### config.mk
export PLATFORM = asap7
export DESIGN_NAME = multicycle_ctrl
export DESIGN_NICKNAME = d
export VERILOG_FILES = /design/src/rtl/multicycle_ctrl.sv
export SDC_FILE = /design/constraint.sdc
export NUM_CORES = 1
export LEC_CHECK = 0
export BUFFER_PORTS_ARGS = -buffer_cell BUFx2_ASAP7_75t_R
export CORE_AREA = 1 1 5.4 9.9
export CORNER = BC
export DETAILED_ROUTE_END_ITERATION = 12
export DIE_AREA = 0 0 6.4 10.9
export PLACE_DENSITY_LB_ADDON = 0.12
export SETUP_SLACK_MARGIN = 15.0
export SLEW_MARGIN = 0
export SYNTH_ARGS = -nofsm -noshare
export SYNTH_HDL_FRONTEND = slang
export SYNTH_SLANG_ARGS = --single-unit
### constraint.sdc
# times in ps, capacitances in fF
create_clock -name clk -period 560 [get_ports clk]
set_input_delay 84 -clock clk [delete_from_list [all_inputs] [get_ports clk]]
set_output_delay 84 -clock clk [all_outputs]
set_load 3 [all_outputs]
### src/rtl/multicycle_ctrl.sv
// Multi-cycle RV32 control sequencer: one shared ALU and one unified memory port serve each instruction over several states.
// Optional macro PERF_CNT_EN adds cycle_cnt/retired_cnt performance counters.
module multicycle_ctrl #(
    parameter int TIMEOUT_CYCLES = 16
) (
    input  logic        clk,
    input  logic        rst_n,
    input  logic [31:0] instr,
    input  logic        eq,
    input  logic        mem_ready,
    output logic        mem_req,
    output logic        mem_addr_sel,
    output logic        ir_we,
    output logic        pc_we,
    output logic        Regwrite,
    output logic [2:0]  ALUctrl,
    output logic        ALUsrc,
    output logic [1:0]  Immsrc,
    output logic [1:0]  PCsrc,
    output logic        MUX3Sel,
    output logic        Memwrite,
    output logic        jump_mux_sel,
    output logic        instr_done,
    output logic        bus_err
`ifdef PERF_CNT_EN
    ,
    output logic [31:0] cycle_cnt,
    output logic [31:0] retired_cnt
`endif
);

    typedef enum logic [3:0] {
        S_FETCH,
        S_DECODE,
        S_EXEC,
        S_ALUWB,
        S_MEMADR,
        S_MEMRD,
        S_LOADWB,
        S_MEMWR,
        S_BRANCH,
        S_JUMP,
        S_HALT
    } state_t;

    typedef enum logic [2:0] {
        C_R,
        C_LOAD,
        C_STORE,
        C_IALU,
        C_BRANCH,
        C_JUMP
    } iclass_t;

    localparam int CW = (TIMEOUT_CYCLES < 2) ? 1 : $clog2(TIMEOUT_CYCLES + 1);
    localparam logic [CW-1:0] LAST_WAIT = CW'(TIMEOUT_CYCLES - 1);

    state_t        state;
    state_t        next_state;
    iclass_t       cls_d;
    iclass_t       cls_q;
    logic [2:0]    alu_d;
    logic [2:0]    alu_q;
    logic [CW-1:0] wait_cnt;
    logic          in_req;
    logic          timeout_hit;
    logic          unused_bits;

    assign unused_bits = ^{instr[31], instr[29:15], instr[11:7], instr[3], instr[1:0]};

    always_comb begin
        unique case (instr[6:4])
            3'b011:  cls_d = C_R;
            3'b000:  cls_d = C_LOAD;
            3'b010:  cls_d = C_STORE;
            3'b001:  cls_d = C_IALU;
            default: cls_d = instr[2] ? C_JUMP : C_BRANCH;
        endcase
    end

    always_comb begin
        unique case ({instr[14:12], instr[30]})
            4'b0000: alu_d = 3'b000;
            4'b0001: alu_d = 3'b001;
            4'b1110: alu_d = 3'b010;
            4'b1100: alu_d = 3'b011;
            4'b0100: alu_d = 3'b101;
            default: alu_d = 3'b000;
        endcase
    end

    assign in_req      = (state == S_FETCH) || (state == S_MEMRD) || (state == S_MEMWR);
    // The wait that brings the counter up to the limit is the last one tolerated.
    assign timeout_hit = (TIMEOUT_CYCLES != 0) && in_req && !mem_ready && (wait_cnt == LAST_WAIT);

    // NOTE: sequential state uses non-blocking (<=) so every register samples pre-edge values.
    always_ff @(posedge clk or negedge rst_n) begin
        if (!rst_n) begin
            state <= S_FETCH;
            cls_q <= C_R;
            alu_q <= 3'b000;
        end else begin
            state <= next_state;
            if (state == S_DECODE) begin
                cls_q <= cls_d;
                alu_q <= alu_d;
            end
        end
    end

    always_ff @(posedge clk or negedge rst_n) begin
        if (!rst_n) begin
            wait_cnt <= '0;
            bus_err  <= 1'b0;
        end else begin
            if (next_state != state) begin
                wait_cnt <= '0;
            end else if (in_req && !mem_ready) begin
                wait_cnt <= wait_cnt + CW'(1);
            end
            if (timeout_hit) begin
                bus_err <= 1'b1;
            end
        end
    end

    always_comb begin
        // NOTE: defaults first; any output a state does not drive stays 0 and no latch is inferred.
        next_state   = state;
        mem_req      = 1'b0;
        mem_addr_sel = 1'b0;
        ir_we        = 1'b0;
        pc_we        = 1'b0;
        Regwrite     = 1'b0;
        ALUctrl      = 3'b000;
        ALUsrc       = 1'b0;
        Immsrc       = 2'b00;
        PCsrc        = 2'b00;
        MUX3Sel      = 1'b0;
        Memwrite     = 1'b0;
        jump_mux_sel = 1'b0;
        instr_done   = 1'b0;
        // Reset blanks every strobe immediately, before any clock edge arrives.
        if (rst_n) begin
            unique case (state)
                S_FETCH: begin
                    mem_req = 1'b1;
                    if (mem_ready) begin
                        ir_we      = 1'b1;
                        next_state = S_DECODE;
                    end else if (timeout_hit) begin
                        next_state = S_HALT;
                    end
                end
                S_DECODE: begin
                    unique case (cls_d)
                        C_R, C_IALU:     next_state = S_EXEC;
                        C_LOAD, C_STORE: next_state = S_MEMADR;
                        C_BRANCH:        next_state = S_BRANCH;
                        default:         next_state = S_JUMP;
                    endcase
                end
                S_EXEC: begin
                    ALUsrc     = (cls_q == C_IALU);
                    Immsrc     = (cls_q == C_IALU) ? 2'b11 : 2'b00;
                    ALUctrl    = alu_q;
                    next_state = S_ALUWB;
                end
                S_ALUWB: begin
                    ALUsrc     = (cls_q == C_IALU);
                    Immsrc     = (cls_q == C_IALU) ? 2'b11 : 2'b00;
                    ALUctrl    = alu_q;
                    Regwrite   = 1'b1;
                    pc_we      = 1'b1;
                    instr_done = 1'b1;
                    next_state = S_FETCH;
                end
                S_MEMADR: begin
                    ALUsrc     = 1'b1;
                    Immsrc     = (cls_q == C_STORE) ? 2'b01 : 2'b00;
                    next_state = (cls_q == C_STORE) ? S_MEMWR : S_MEMRD;
                end
                S_MEMRD: begin
                    mem_req      = 1'b1;
                    mem_addr_sel = 1'b1;
                    MUX3Sel      = 1'b1;
                    if (mem_ready) begin
                        next_state = S_LOADWB;
                    end else if (timeout_hit) begin
                        next_state = S_HALT;
                    end
                end
                S_LOADWB: begin
                    Regwrite   = 1'b1;
                    MUX3Sel    = 1'b1;
                    pc_we      = 1'b1;
                    instr_done = 1'b1;
                    next_state = S_FETCH;
                end
                S_MEMWR: begin
                    mem_req      = 1'b1;
                    mem_addr_sel = 1'b1;
                    Memwrite     = 1'b1;
                    Immsrc       = 2'b01;
                    ALUsrc       = 1'b1;
                    if (mem_ready) begin
                        pc_we      = 1'b1;
                        instr_done = 1'b1;
                        next_state = S_FETCH;
                    end else if (timeout_hit) begin
                        next_state = S_HALT;
                    end
                end
                S_BRANCH: begin
                    ALUctrl    = 3'b001;
                    Immsrc     = 2'b10;
                    PCsrc      = eq ? 2'b00 : 2'b01;
                    pc_we      = 1'b1;
                    instr_done = 1'b1;
                    next_state = S_FETCH;
                end
                S_JUMP: begin
                    ALUsrc       = 1'b1;
                    Regwrite     = 1'b1;
                    jump_mux_sel = 1'b1;
                    PCsrc        = 2'b10;
                    pc_we        = 1'b1;
                    instr_done   = 1'b1;
                    next_state   = S_FETCH;
                end
                S_HALT: begin
                    next_state = S_HALT;
                end
                default: begin
                    next_state = S_FETCH;
                end
            endcase
        end
    end

`ifdef PERF_CNT_EN
    always_ff @(posedge clk or negedge rst_n) begin
        if (!rst_n) begin
            cycle_cnt   <= 32'd0;
            retired_cnt <= 32'd0;
        end else begin
            if (state != S_HALT) begin
                cycle_cnt <= cycle_cnt + 32'd1;
            end
            if (instr_done) begin
                retired_cnt <= retired_cnt + 32'd1;
            end
        end
    end
`else
    // Without the counters there is nothing extra to build.
`endif

    a_memwrite_only_in_memwr : assert property (@(posedge clk) disable iff (!rst_n)
        Memwrite |-> (state == S_MEMWR));
    a_pc_we_retires : assert property (@(posedge clk) disable iff (!rst_n)
        pc_we |-> instr_done);
    a_halt_flags_error : assert property (@(posedge clk) disable iff (!rst_n)
        (state == S_HALT) |-> bus_err);

endmodule

### Yosys cells after proc, flatten, opt, wreduce, memory -nomap -nowiden

Cells that the tools add are included.

* word-level logic and storage cells: 90
* bits in registers: 16
* output and inout port bits: 18
* input bits: 36

* equal/unequal tests: 25
* mux-type cells: 41
* add/sub/neg operators: 1
* reduce and logical (&&, ||, !) cells: 18

Operators by type and width (count)
* one-hot mux 4 bit (7 select lines): 1
* one-hot mux 3 bit (4 select lines): 2
* == test 4 x 3 -> 1 bit (second input constant): 5
* == test 4 bit (second input constant): 5
* 2-to-1 mux 1 bit: 20
* 2-to-1 mux 4 bit: 5
* == test 3 x 2 -> 1 bit (second input constant): 6
* one-hot mux 4 bit (3 select lines): 1
* 2-to-1 mux 5 bit: 2
* OR reduction 2 bit: 5
* OR reduction 3 bit: 3
* == test 4 x 1 -> 1 bit (second input constant): 2
* == test 4 x 2 -> 1 bit (second input constant): 2
* 2-to-1 mux 2 bit: 4
* one-hot mux 2 bit (4 select lines): 1
* == test 3 x 1 -> 1 bit (second input constant): 2
* logical NOT 3 bit: 2
* one-hot mux 3 bit (2 select lines): 1
* adder 5 x 1 -> 5 bit (second input constant): 1
* == test 5 x 4 -> 1 bit (second input constant): 1
* logical NOT 4 bit: 1
* != test 4 bit: 1
* one-hot mux 1 bit (2 select lines): 2
* one-hot mux 2 bit (2 select lines): 1
* 7 further kinds: 9

### Logic depth before layout (Yosys ltp)

Gate-level depths: netlist of run 1.

* word-level depth: 11
* mapped depth: 7
* mapped depth without buffers: 6

### Least setup slack after synthesis of run 1

OpenSTA, ideal clock, no wires.

* path kind: input-to-output
* start point: input mem_ready
* end point: output pc_we
* setup slack: 283.9 ps
* stages: 6
* arrival time: 192.1 ps
* buffers on the path: 2
* data required time: 476.0 ps
* cells stage by stage: BUFx2 NOR2x1 OR4x1 OA21x2 NOR2x1 BUFx2

* cells in the longest elaborated chain, start to end: 3

RTL lines
* start: declaration: line 10 `input logic mem_ready,`
* 2-to-1 mux 1 bit
* one-hot mux 1 bit (2 select lines)
* 2-to-1 mux 1 bit
* end: declaration: line 14 `output logic pc_we,`

No other way between the ends.

### Worst setup path after layout of run 1

* start point: register state[1]
* end point: output Immsrc[0]

* cells in the longest elaborated chain, start to end: 4
* elaborated cells on any way between the ends: 8
* classes of those cells: eq/ne (5); mux (2); reduce/logical (1)

RTL lines
* start: declaration: line 58 `state_t state;`
* start signal: assignment: line 103 `state <= next_state;`
* == test 4 x 2 -> 1 bit: line 145 `unique case (state)`
* OR reduction 2 bit (no source line)
* one-hot mux 2 bit (4 select lines) *: line 145
* 2-to-1 mux 2 bit *: line 144 `if (rst_n) begin`
* end: declaration: line 18 `output logic [1:0] Immsrc,`

Mark *: on every way between the ends. The rest lies on a longest branch, timed or not.

==> results of run 1 <==
## Yosys cell counts, types with 2 or more instances
| library cell | count | share of area |
|---|---|---|
| OAI21x1 | 9 | 0.051 |
| AO221x1 | 2 | 0.014 |
| NOR2x1 | 7 | 0.030 |
| AND5x1 | 3 | 0.017 |
| AOI21x1 | 2 | 0.011 |
| AO21x1 | 10 | 0.043 |
| BUFx6f | 4 | 0.029 |
| OR4x1 | 5 | 0.025 |
| XNOR2x2 | 2 | 0.016 |
| OR5x1 | 2 | 0.011 |
| DFFASRHQNx1 | 16 | 0.30 |
| OR2x2 | 3 | 0.013 |
| XOR2x2 | 5 | 0.039 |
| AND3x1 | 18 | 0.077 |
| OR3x1 | 7 | 0.030 |
| BUFx2 | 6 | 0.021 |
| AND2x2 | 11 | 0.047 |
| NAND2x1 | 7 | 0.030 |
| OA21x2 | 8 | 0.040 |
| INVx1 | 17 | 0.036 |
| OA211x2 | 5 | 0.029 |
## how the worst max path moves through the flow
stage               depth (start not counted)   endpoint       from
floorplan                                   6      pc_we  mem_ready
global placement                            5  Immsrc[0]      rst_n
detailed placement                          5  Immsrc[0]      rst_n
CTS                                         5  Immsrc[0]   state[1]
global route                                5  Immsrc[0]   state[1]
finish                                      5  Immsrc[0]   state[1]
## metal layers
layer  global-route usage  up-vias
M4                 0.0251       16
M3                  0.187       68
M7                      0        -
M2                  0.122      868
M6                      0        0
M1                      -      629
M5                 0.0280        0
## critical path: cells and delay by family (launching register included)
family,cells,cell delay (ps)
flops,1,79
simple gates,2,64
buf+inv,2,62
compound gates,1,18
## cell type report
cell class | count | area, µm² | share of cell area
Multi-Input combinational cell | 117 | 12.5 | 0.513
Sequential cell | 16 | 6.07 | 0.248
Timing Repair Buffer | 29 | 2.11 | 0.0866
Tap cell | 64 | 1.87 | 0.0764
Inverter | 17 | 0.744 | 0.0304
Tie cell | 16 | 0.700 | 0.0287
Clock buffer | 4 | 0.394 | 0.0161
## metrics by stage
stage | area [µm²] | util | setup slack, ps
floorplan | 21.1 | - | 284
global placement | 24.0 | 0.636 | 244
detailed placement | 24.0 | 0.636 | 243
CTS | 24.4 | 0.646 | 218
global route | 24.4 | 0.646 | 211
finish | 24.4 | 0.646 | 216
## sequential cells by signal (all words and copies together), names as in the netlist
register	flops
cls_q	3
state	4
alu_q	3
wait_cnt	5
bus_err	1
## power by group
part | internal (mW) | switching (mW) | total (mW)
clock network | 0.0153 | 0.0143 | 0.0295
logic | 0.0668 | 0.0708 | 0.138
registers | 0.0498 | 0.0265 | 0.0763
## logic make-up after synthesis
logic type / share of synthesized area
AO/OA/AOI/OAI: 0.231
XOR/XNOR: 0.0550
buffers and inverters: 0.0864
flip-flops: 0.297
other: 0.00214
AND/OR/NAND/NOR: 0.329
==> impl_metrics.csv, run 1 <==
group,metric,value,unit
status,outcome,"complete, no violations",
detailed_routing,firstDrtPassIters,3,
sta,rsz0062_at_grt,"false",
critical_path,critPathCaptureType,"primary output",
global_route,grt_pass1_wl,702,µm
critical_path,required,476,ps
finish,nFillCells,220,
critical_path,reg2reg_slack,257,ps
sta,relSlewSlack,0.622,
cts,cts_buffers,3,
detailed_routing,top_layer_used,"M5",
floorplan,core,37.8,µm²
min_path,holdCritPathClass,"register to register",
synth,netlist_area,20.4,µm²
synth,synth.yosys.seq_area_share,0.297,
critical_path,worstPathCellList,"INVx1, AND2x2, AND5x1, AO221x1, BUFx2",
finish,area_delta_synth_final,19.6,%
critical_path,setup.worst_path.start_class,"register",
detailed_routing,wl_m3,254,µm
global_route,grt_max_degree,33,
synth,ys_types,33,
cts,clock_path_buffers,2,
synth,ys_ff_latch,16,
sta,post-route-min-period,344,ps
critical_path,critical_path_arrival,260,ps
finish,layout.cells.non_filler,263,
power,power_density,9970,nW/µm²
detailed_routing,drc,0,
critical_path,reg2reg_to,"wait_cnt[1]",
finish,drive_gt1_frac,0.367,
detailed_routing,vias_per_cell,6.01,
sta,setup_viol,0,
power,power.leakage,13.0,nW
min_path,hold_start,"alu_q[2]",
finish,final_cell_mix,"BUFx2, AND3x1, INVx1",
sta,drv_slew,0,
global_route,grt-ovfl-total,0,
floorplan,io_pins,54,
cts,cts_tree,"built",
synth,yosysWarnings,1,
critical_path,critPathKind,"register to primary output",
min_path,hold_depth,1,
detailed_routing,wl,432,µm
place,io_buffers,29,
sta,hold_violations,0,
cts,clk_latency,33,ps
sta,fin_skew,2.32,ps
finish,layout_commonest_cell,"BUFx2",
global_route,grt_pass1_vias,1591,
place,dp_hpwl,345,µm
detailed_routing,drt_iter0_markers,44,
place,dp_cells,259,
detailed_routing,wl_per_cell,1.64,µm
cts,numClockSinks,16,
flow_run,maxCapViolations,0,
sta,period_share,0.615,
synth,syn_inst,161,
detailed_routing,ant_nets,0,
cts,ctsResizeCount,0,
power,total_power,0.243,mW
floorplan,start_util,0.540,
detailed_routing,num_vias,1581,
synth,async_flop_share,1.00,
finish,antennaDiodeCount,0,
finish,fin_nets,236,
critical_path,crit_slowest_cell,"DFFASRHQNx1",
critical_path,reg2regPathDepth,6,
cts,htreeDepth,1,
detailed_routing,wl_m2,131,µm
sta,tightest_slew,121,ps
floorplan,std_cell_rows,32,
cts,cts_hold_buf,0,
floorplan,die_h,10.9,µm
global_route,grt.total_usage,0.0763,
sta,fmax,2910,MHz
critical_path,r2r_start,"state[0]",
power,vdd_drop_max,2.53,mV
floorplan,dieArea,69.8,µm²
critical_path,cpPeakStageDelay,79,ps
floorplan,die_x,6.40,µm
place,gp_congestion,0.536,
sta,whs,40.6,ps
cts,cts-root-buf,"BUFx2",
detailed_routing,route.m4.wl,31,µm
synth,synth_ff_type,"DFFASRHQNx1",
cts,cts_setup_buffers,0,
synth,syn_area_per_cell,0.127,µm²
critical_path,crit_fanout,15,
min_path,min_delay_worst_endpoint,"alu_q[2]",
cts,cts.clk_slew.worst_paths,22,ps
sta,setup_tns,0,ps
Note: power is estimated with default switching activity, not from simulation.
==> run 2, diff against run 1 <==
--- a/config.mk
+++ b/config.mk
@@ -5,11 +5,12 @@
 export SDC_FILE = /design/constraint.sdc
 export NUM_CORES = 1
 export LEC_CHECK = 0
+export ABC_AREA = 1
 export BUFFER_PORTS_ARGS = -buffer_cell BUFx2_ASAP7_75t_R
-export CORE_AREA = 1 1 5.4 9.9
+export CORE_AREA = 1 1 6 11
 export CORNER = BC
 export DETAILED_ROUTE_END_ITERATION = 12
-export DIE_AREA = 0 0 6.4 10.9
+export DIE_AREA = 0 0 7 12
 export PLACE_DENSITY_LB_ADDON = 0.12
 export SETUP_SLACK_MARGIN = 15.0
 export SLEW_MARGIN = 0
==> constraint.sdc (replaced) <==
# times in ps, capacitances in fF
create_clock -name clk -period 280 [get_ports clk]
set_input_delay 42 -clock clk [delete_from_list [all_inputs] [get_ports clk]]
set_output_delay 42 -clock clk [all_outputs]
set_load 3 [all_outputs]
==> run 2 against run 1 <==
  * Worst hold slack got worse by 32 ps
  * Setup slack got worse by 190 ps
  * Core utilization decreased by 8.3 points
  * Power increased by 68%
  * Global-route usage decreased by 0.88 points
  * Sequential power increased by 31%
  * Largest power group unchanged
==> impl_metrics.csv, run 2 <==
group,metric,value,unit
synth,synthDominantAreaCellType,"DFFASRHQNx1",
global_route,grt_pass1_wl,729,µm
sta,setup_tns,0,ps
synth,syn_area_per_cell,0.127,µm²
detailed_routing,wl,444,µm
cts,cts.clk_slew.worst_paths,24,ps
critical_path,cpMostUsedCell,"AO221x1",
finish,drive_gt1_frac,0.359,
cts,clk_latency,34,ps
detailed_routing,wl_per_cell,1.51,µm
finish,top_register,"wait_cnt",
global_route,grt.total_usage,0.0676,
synth,ys_types,34,
finish,fin_area,27.2,µm²
floorplan,start_util,0.456,
detailed_routing,wl_m3,278,µm
sta,setup_viol,0,
synth,synth_ff_type,"DFFASRHQNx1",
synth,yosysWarnings,1,
finish,nFillCells,296,
floorplan,io_pins,54,
synth,synthTopCellsByArea,"DFFASRHQNx1, NOR2x1, AO21x1",
synth,synth_top_area_frac,0.276,
critical_path,crit_slowest_cell,"DFFASRHQNx1",
floorplan,die_x,7,µm
critical_path,critPathCaptureType,"primary output",
sta,post-route-min-period,253,ps
floorplan,core,48.3,µm²
critical_path,crit_start,"state[1]",
finish,final_cell_mix,"BUFx2, INVx1, NOR2x1",
synth,async_flop_share,1.00,
global_route,grt_max_degree,20,
critical_path,worstPathCellList,"BUFx6f, INVx6, NAND2x1, INVx1, AO221x1, AO221x1, BUFx2",
finish,largest_reg_flops,5,
power,power_density,15000,nW/µm²
sta,fmax,3950,MHz
sta,fin_skew,3.49,ps
critical_path,cpPeakStageDelay,45,ps
cts,cts-root-buf,"BUFx2",
critical_path,reg2reg_slack,45,ps
flow_run,maxCapViolations,0,
place,gp_congestion,0.555,
detailed_routing,route.m4.wl,22,µm
synth,netlist_top_cells_count,"INVx1, NOR2x1, DFFASRHQNx1",
synth,netlist_area,22.0,µm²
sta,whs,9.07,ps
cts,htreeDepth,1,
finish,area_delta_synth_final,23.7,%
finish,antennaDiodeCount,0,
critical_path,critical_path_arrival,211,ps
finish,layout_commonest_cell,"BUFx2",
detailed_routing,drc,0,
detailed_routing,vias_per_cell,5.42,
global_route,grt_pass1_vias,1646,
power,power.leakage,14.4,nW
status,outcome,"complete, no violations",
critical_path,crit_fanout,7,
floorplan,dieArea,84.0,µm²
critical_path,reg2regPathDepth,11,
floorplan,std_cell_rows,36,
cts,numClockSinks,16,
min_path,holdCritPathClass,"input pin to async pin",
cts,cts_buffers,3,
detailed_routing,num_vias,1599,
place,io_buffers,29,
cts,cts_tree,"built",
sta,relSlewSlack,0.816,
synth,synth.yosys.seq_area_share,0.276,
power,vdd_drop_max,4.37,mV
detailed_routing,firstDrtPassIters,4,
sta,tightest_slew,58.7,ps
critical_path,endpoint,"instr_done",
critical_path,critPathKind,"register to primary output",
synth,ys_ff_latch,16,
detailed_routing,ant_nets,0,
critical_path,r2r_start,"state[0]",
floorplan,die_h,12,µm
finish,fin_nets,260,
place,dpl_cell_area,26.2,µm²
detailed_routing,wl_m2,124,µm
cts,clock_path_buffers,2,
critical_path,required,238,ps
sta,rsz0062_at_grt,"false",
cts,cts_hold_buf,0,
finish,largestRegisters,"wait_cnt: 5 flops, state: 4 flops",
sta,drv_slew,0,
place,dp_hpwl,390,µm
sta,hold_violations,0,
synth,syn_inst,173,
detailed_routing,drt_iter0_markers,21,
critical_path,setup.worst_path.start_class,"register",
critical_path,reg2reg_to,"wait_cnt[1]",
synth,yosysMostFrequentCell,"INVx1",
sta,period_share,0.905,
global_route,grt-ovfl-total,0,
run 2: cells by family (layout without fill, tap and decap cells):
group / Yosys count / after routing / share of synthesized area
and+or+nand+nor: 72 / 72 / 0.350
xor gates and xnor gates: 3 / 3 / 0.0219
other: 1 / 16 / 0.00199
buffers and inverters: 38 / 73 / 0.127
DFF: 16 / 16 / 0.276
AOI/OAI and AO/OA: 43 / 43 / 0.224
run 2: report_power, final:
group	switching (mW)	total, mW	internal, mW
logic	0.154	0.249	0.0955
registers	0.00976	0.100	0.0904
clock network	0.0295	0.0600	0.0305
run 2: repair_timing:
item                                    CTS  global route
cloned                                    0             0
setup buffers                             4             1
endpoints found under the setup margin    5             2
hold endpoints to repair                  0             0
resized for setup                         0             0
run 2: cell type report:
| cell class | instances | area (µm²) | area share |
|---|---|---|---|
| tap | 72 | 2.10 | 0.0771 |
| sequential | 16 | 6.07 | 0.223 |
| timing repair buffer | 39 | 3.28 | 0.121 |
| clock buffer | 4 | 0.394 | 0.0145 |
| tie | 16 | 0.700 | 0.0257 |
| inverter | 30 | 1.57 | 0.0578 |
| multi-input combinational | 118 | 13.1 | 0.482 |
run 2: worst min-delay path by stage:
stage	slack [ps]	start	end
final	9	rst_n	state[1]
after global routing	9	rst_n	state[1]
after CTS	10	rst_n	state[3]
after detailed placement	38	bus_err	bus_err
after global placement	38	bus_err	bus_err
after floorplan	25	rst_n	alu_q[0]
run 2: metrics by stage:
stage | worst slack, ps | total power, mW | std cells | util
floorplan | 64.5 | 0.317 | 188 | -
global placement | 35.0 | 0.338 | 286 | 0.542
detailed placement | 33.0 | 0.339 | 286 | 0.542
CTS | 18.6 | 0.408 | 294 | 0.561
global route | 19.1 | 0.425 | 295 | 0.564
finish | 26.5 | 0.410 | 295 | 0.564
run 2: per-layer routing:
metal | global-route usage | part of all wire | vias up
M4 | 0.0172 | 0.050 | 27
M7 | 0 | 0 | -
M2 | 0.102 | 0.28 | 858
M3 | 0.175 | 0.63 | 72
M5 | 0.0242 | 0.043 | 0
M1 | - | - | 642
M6 | 0 | 0 | 0
run 2: worst max-delay path, delay by kind of cell, from the launching register on:
kind                   cells  cell delay (ps)
AO/OA/AOI/OAI              2               50
buffers and inverters      4               61
flip-flops                 1               45
AND/OR/NAND/NOR            1               16
==> run 3, diff against run 2 <==
==> constraint.sdc (replaced) <==
# times in ps, capacitances in fF
create_clock -name clk -period 280 [get_ports clk]
set_input_delay 28 -clock clk [delete_from_list [all_inputs] [get_ports clk]]
set_output_delay 28 -clock clk [all_outputs]
set_load 3 [all_outputs]
==> run 3 against run 2 <==
  * Clock power fell by 30%
  * Non-clock buffer count fell by 3
  * Sequential power rose by 8%
  * First-iteration DRC count fell by 71%
  * Register-to-register slack got worse by 11 ps
  * Worst hold slack got worse by 2.0 ps
  * Power fell by 6.8%
  * Sequential share of layout area rose by 0.58 points
  * Core utilization fell by 1.4 points
  * Largest power group unchanged
==> impl_metrics.csv, run 3 (synthesized netlist as in run 2, its figures left out) <==
group,metric,value,unit
flow_run,maxCapViolations,0,
cts,htreeDepth,1,
sta,drv_slew,0,
floorplan,start_util,0.456,
finish,layout_commonest_cell,"BUFx2",
floorplan,die_h,12,µm
finish,multiInputGateArea,13.1,µm²
floorplan,dieArea,84.0,µm²
finish,ff_latch_area,6.07,µm²
critical_path,critPathCaptureType,"primary output",
global_route,grt_pass1_wl,737,µm
power,power.leakage,13.6,nW
detailed_routing,drc,0,
detailed_routing,drt_iter0_markers,6,
sta,tightest_slew,70.1,ps
sta,hold_violations,0,
detailed_routing,firstDrtPassIters,4,
sta,rsz0062_at_grt,"false",
detailed_routing,top_layer_used,"M5",
cts,numClockSinks,16,
cts,clock_path_buffers,2,
finish,area_delta_synth_final,20.6,%
global_route,grt_pass1_vias,1607,
cts,cts.clk_slew.worst_paths,21,ps
min_path,holdCritPathClass,"input pin to async pin",
detailed_routing,wl_m2,131,µm
power,power_density,14400,nW/µm²
place,gp_congestion,0.552,
sta,fin_skew,2.66,ps
global_route,grt-ovfl-total,0,
detailed_routing,route.m4.wl,18,µm
global_route,grt_max_degree,21,
finish,fin_nets,257,
finish,layout.cells.non_filler,291,
detailed_routing,wl_m3,272,µm
critical_path,crit_fanout,6,
floorplan,die_x,7,µm
finish,drive_gt1_frac,0.347,
detailed_routing,vias_per_cell,5.34,
cts,cts_tree,"built",
place,dp_hpwl,380,µm
place,io_buffers,29,
sta,setup_viol,0,
place,place_ws,34.3,ps
finish,fin_area,26.5,µm²
detailed_routing,num_vias,1555,
critical_path,cpMostUsedCell,"AO221x1",
floorplan,io_pins,54,
detailed_routing,wl_per_cell,1.50,µm
critical_path,critical_path_arrival,225,ps
sta,setup_slack,27.3,ps
critical_path,worstPathCellList,"NAND2x1, INVx1, AO221x1, AO221x1, BUFx2",
sta,fmax,3960,MHz
finish,final_cell_mix,"BUFx2, INVx1, NOR2x1",
global_route,grt.total_usage,0.0672,
power,vdd_drop_max,3.58,mV
cts,cts-root-buf,"BUFx2",
critical_path,critPathKind,"register to primary output",
finish,top_register,"wait_cnt",
place,dpl_cell_area,26.1,µm²
sta,relSlewSlack,0.781,
finish,largestRegisters,"wait_cnt: 5 flops, state: 4 flops",
sta,period_share,0.902,
finish,largest_reg_flops,5,
sta,setup_tns,0,ps
cts,ctsResizeCount,0,
finish,nFillCells,277,
critical_path,crit_slowest_cell,"DFFASRHQNx1",
critical_path,cpPeakStageDelay,70,ps
cts,clk_latency,33,ps
sta,post-route-min-period,253,ps
critical_path,setup.worst_path.start_class,"register",
floorplan,std_cell_rows,36,
critical_path,required,252,ps
finish,antennaDiodeCount,0,
detailed_routing,ant_nets,0,
status,outcome,"complete, no violations",
floorplan,core,48.3,µm²
place,dp_cells,286,
finish,postLayoutCoreUtil,0.550,
cts,cts_buffers,3,
detailed_routing,wl,437,µm
==> run 3: cell types whose count changed in the layout (fill, tap and decap cells not counted) <==
cell	before	now
BUFx2	32	33
BUFx8	1	0
BUFx6f	5	1
==> run 3: what timing repair did <==
item,4_1_cts,5_1_grt
setup buffers,0,1
endpoints found under the setup margin,0,2
hold buffers,1,0
endpoints found under the hold margin,7,0
==> run 3: path summary, 6_finish.rpt <==
check                               from           to  slack, ps  depth (start not counted)
worst max register to register  state[0]  wait_cnt[1]         34                         10
min in group clk                instr[2]     cls_q[0]         10                          2
worst min-delay path               rst_n      bus_err          7                          2
max in group asynchronous          rst_n     cls_q[0]        219                          3
worst max-delay path            state[0]        pc_we         27                          5
worst min register to register   bus_err      bus_err         38                          1
==> run 3: metrics by stage <==
step | hold WS (ps) | power (mW)
global placement | 32.3 | 0.336
detailed placement | 32.5 | 0.337
CTS | 8.59 | 0.379
floorplan | 11.1 | 0.317
global route | 7.44 | 0.395
finish | 7.08 | 0.382
==> run 3: layer usage <==
layer / track usage / vias to the layer above
M4: 0.0138 / 26
M7: 0 / -
M3: 0.173 / 59
M2: 0.109 / 835
M1: - / 635
M5: 0.0209 / 0
M6: 0 / 0
==> run 3: cell type report <==
type,count,area share
inverter,30,0.0593
multi-input combinational,118,0.494
sequential,16,0.229
timing repair buffer,36,0.104
clock buffer,3,0.00824
tie,16,0.0264
tap,72,0.0791
==> run 3: where the power goes <==
group / total (mW) / internal (mW) / switching, mW / leakage, nW
logic: 0.231 / 0.0874 / 0.144 / 11.8
clock network: 0.0423 / 0.0147 / 0.0276 / 0.130
registers: 0.108 / 0.0905 / 0.0173 / 1.73
==> run 3: critical path: cells and delay by family, from the launching register on <==
family / cells / cell delay [ps]
flops: 1 / 70
compound gates: 2 / 51
buf+inv: 2 / 38
simple gates: 1 / 32
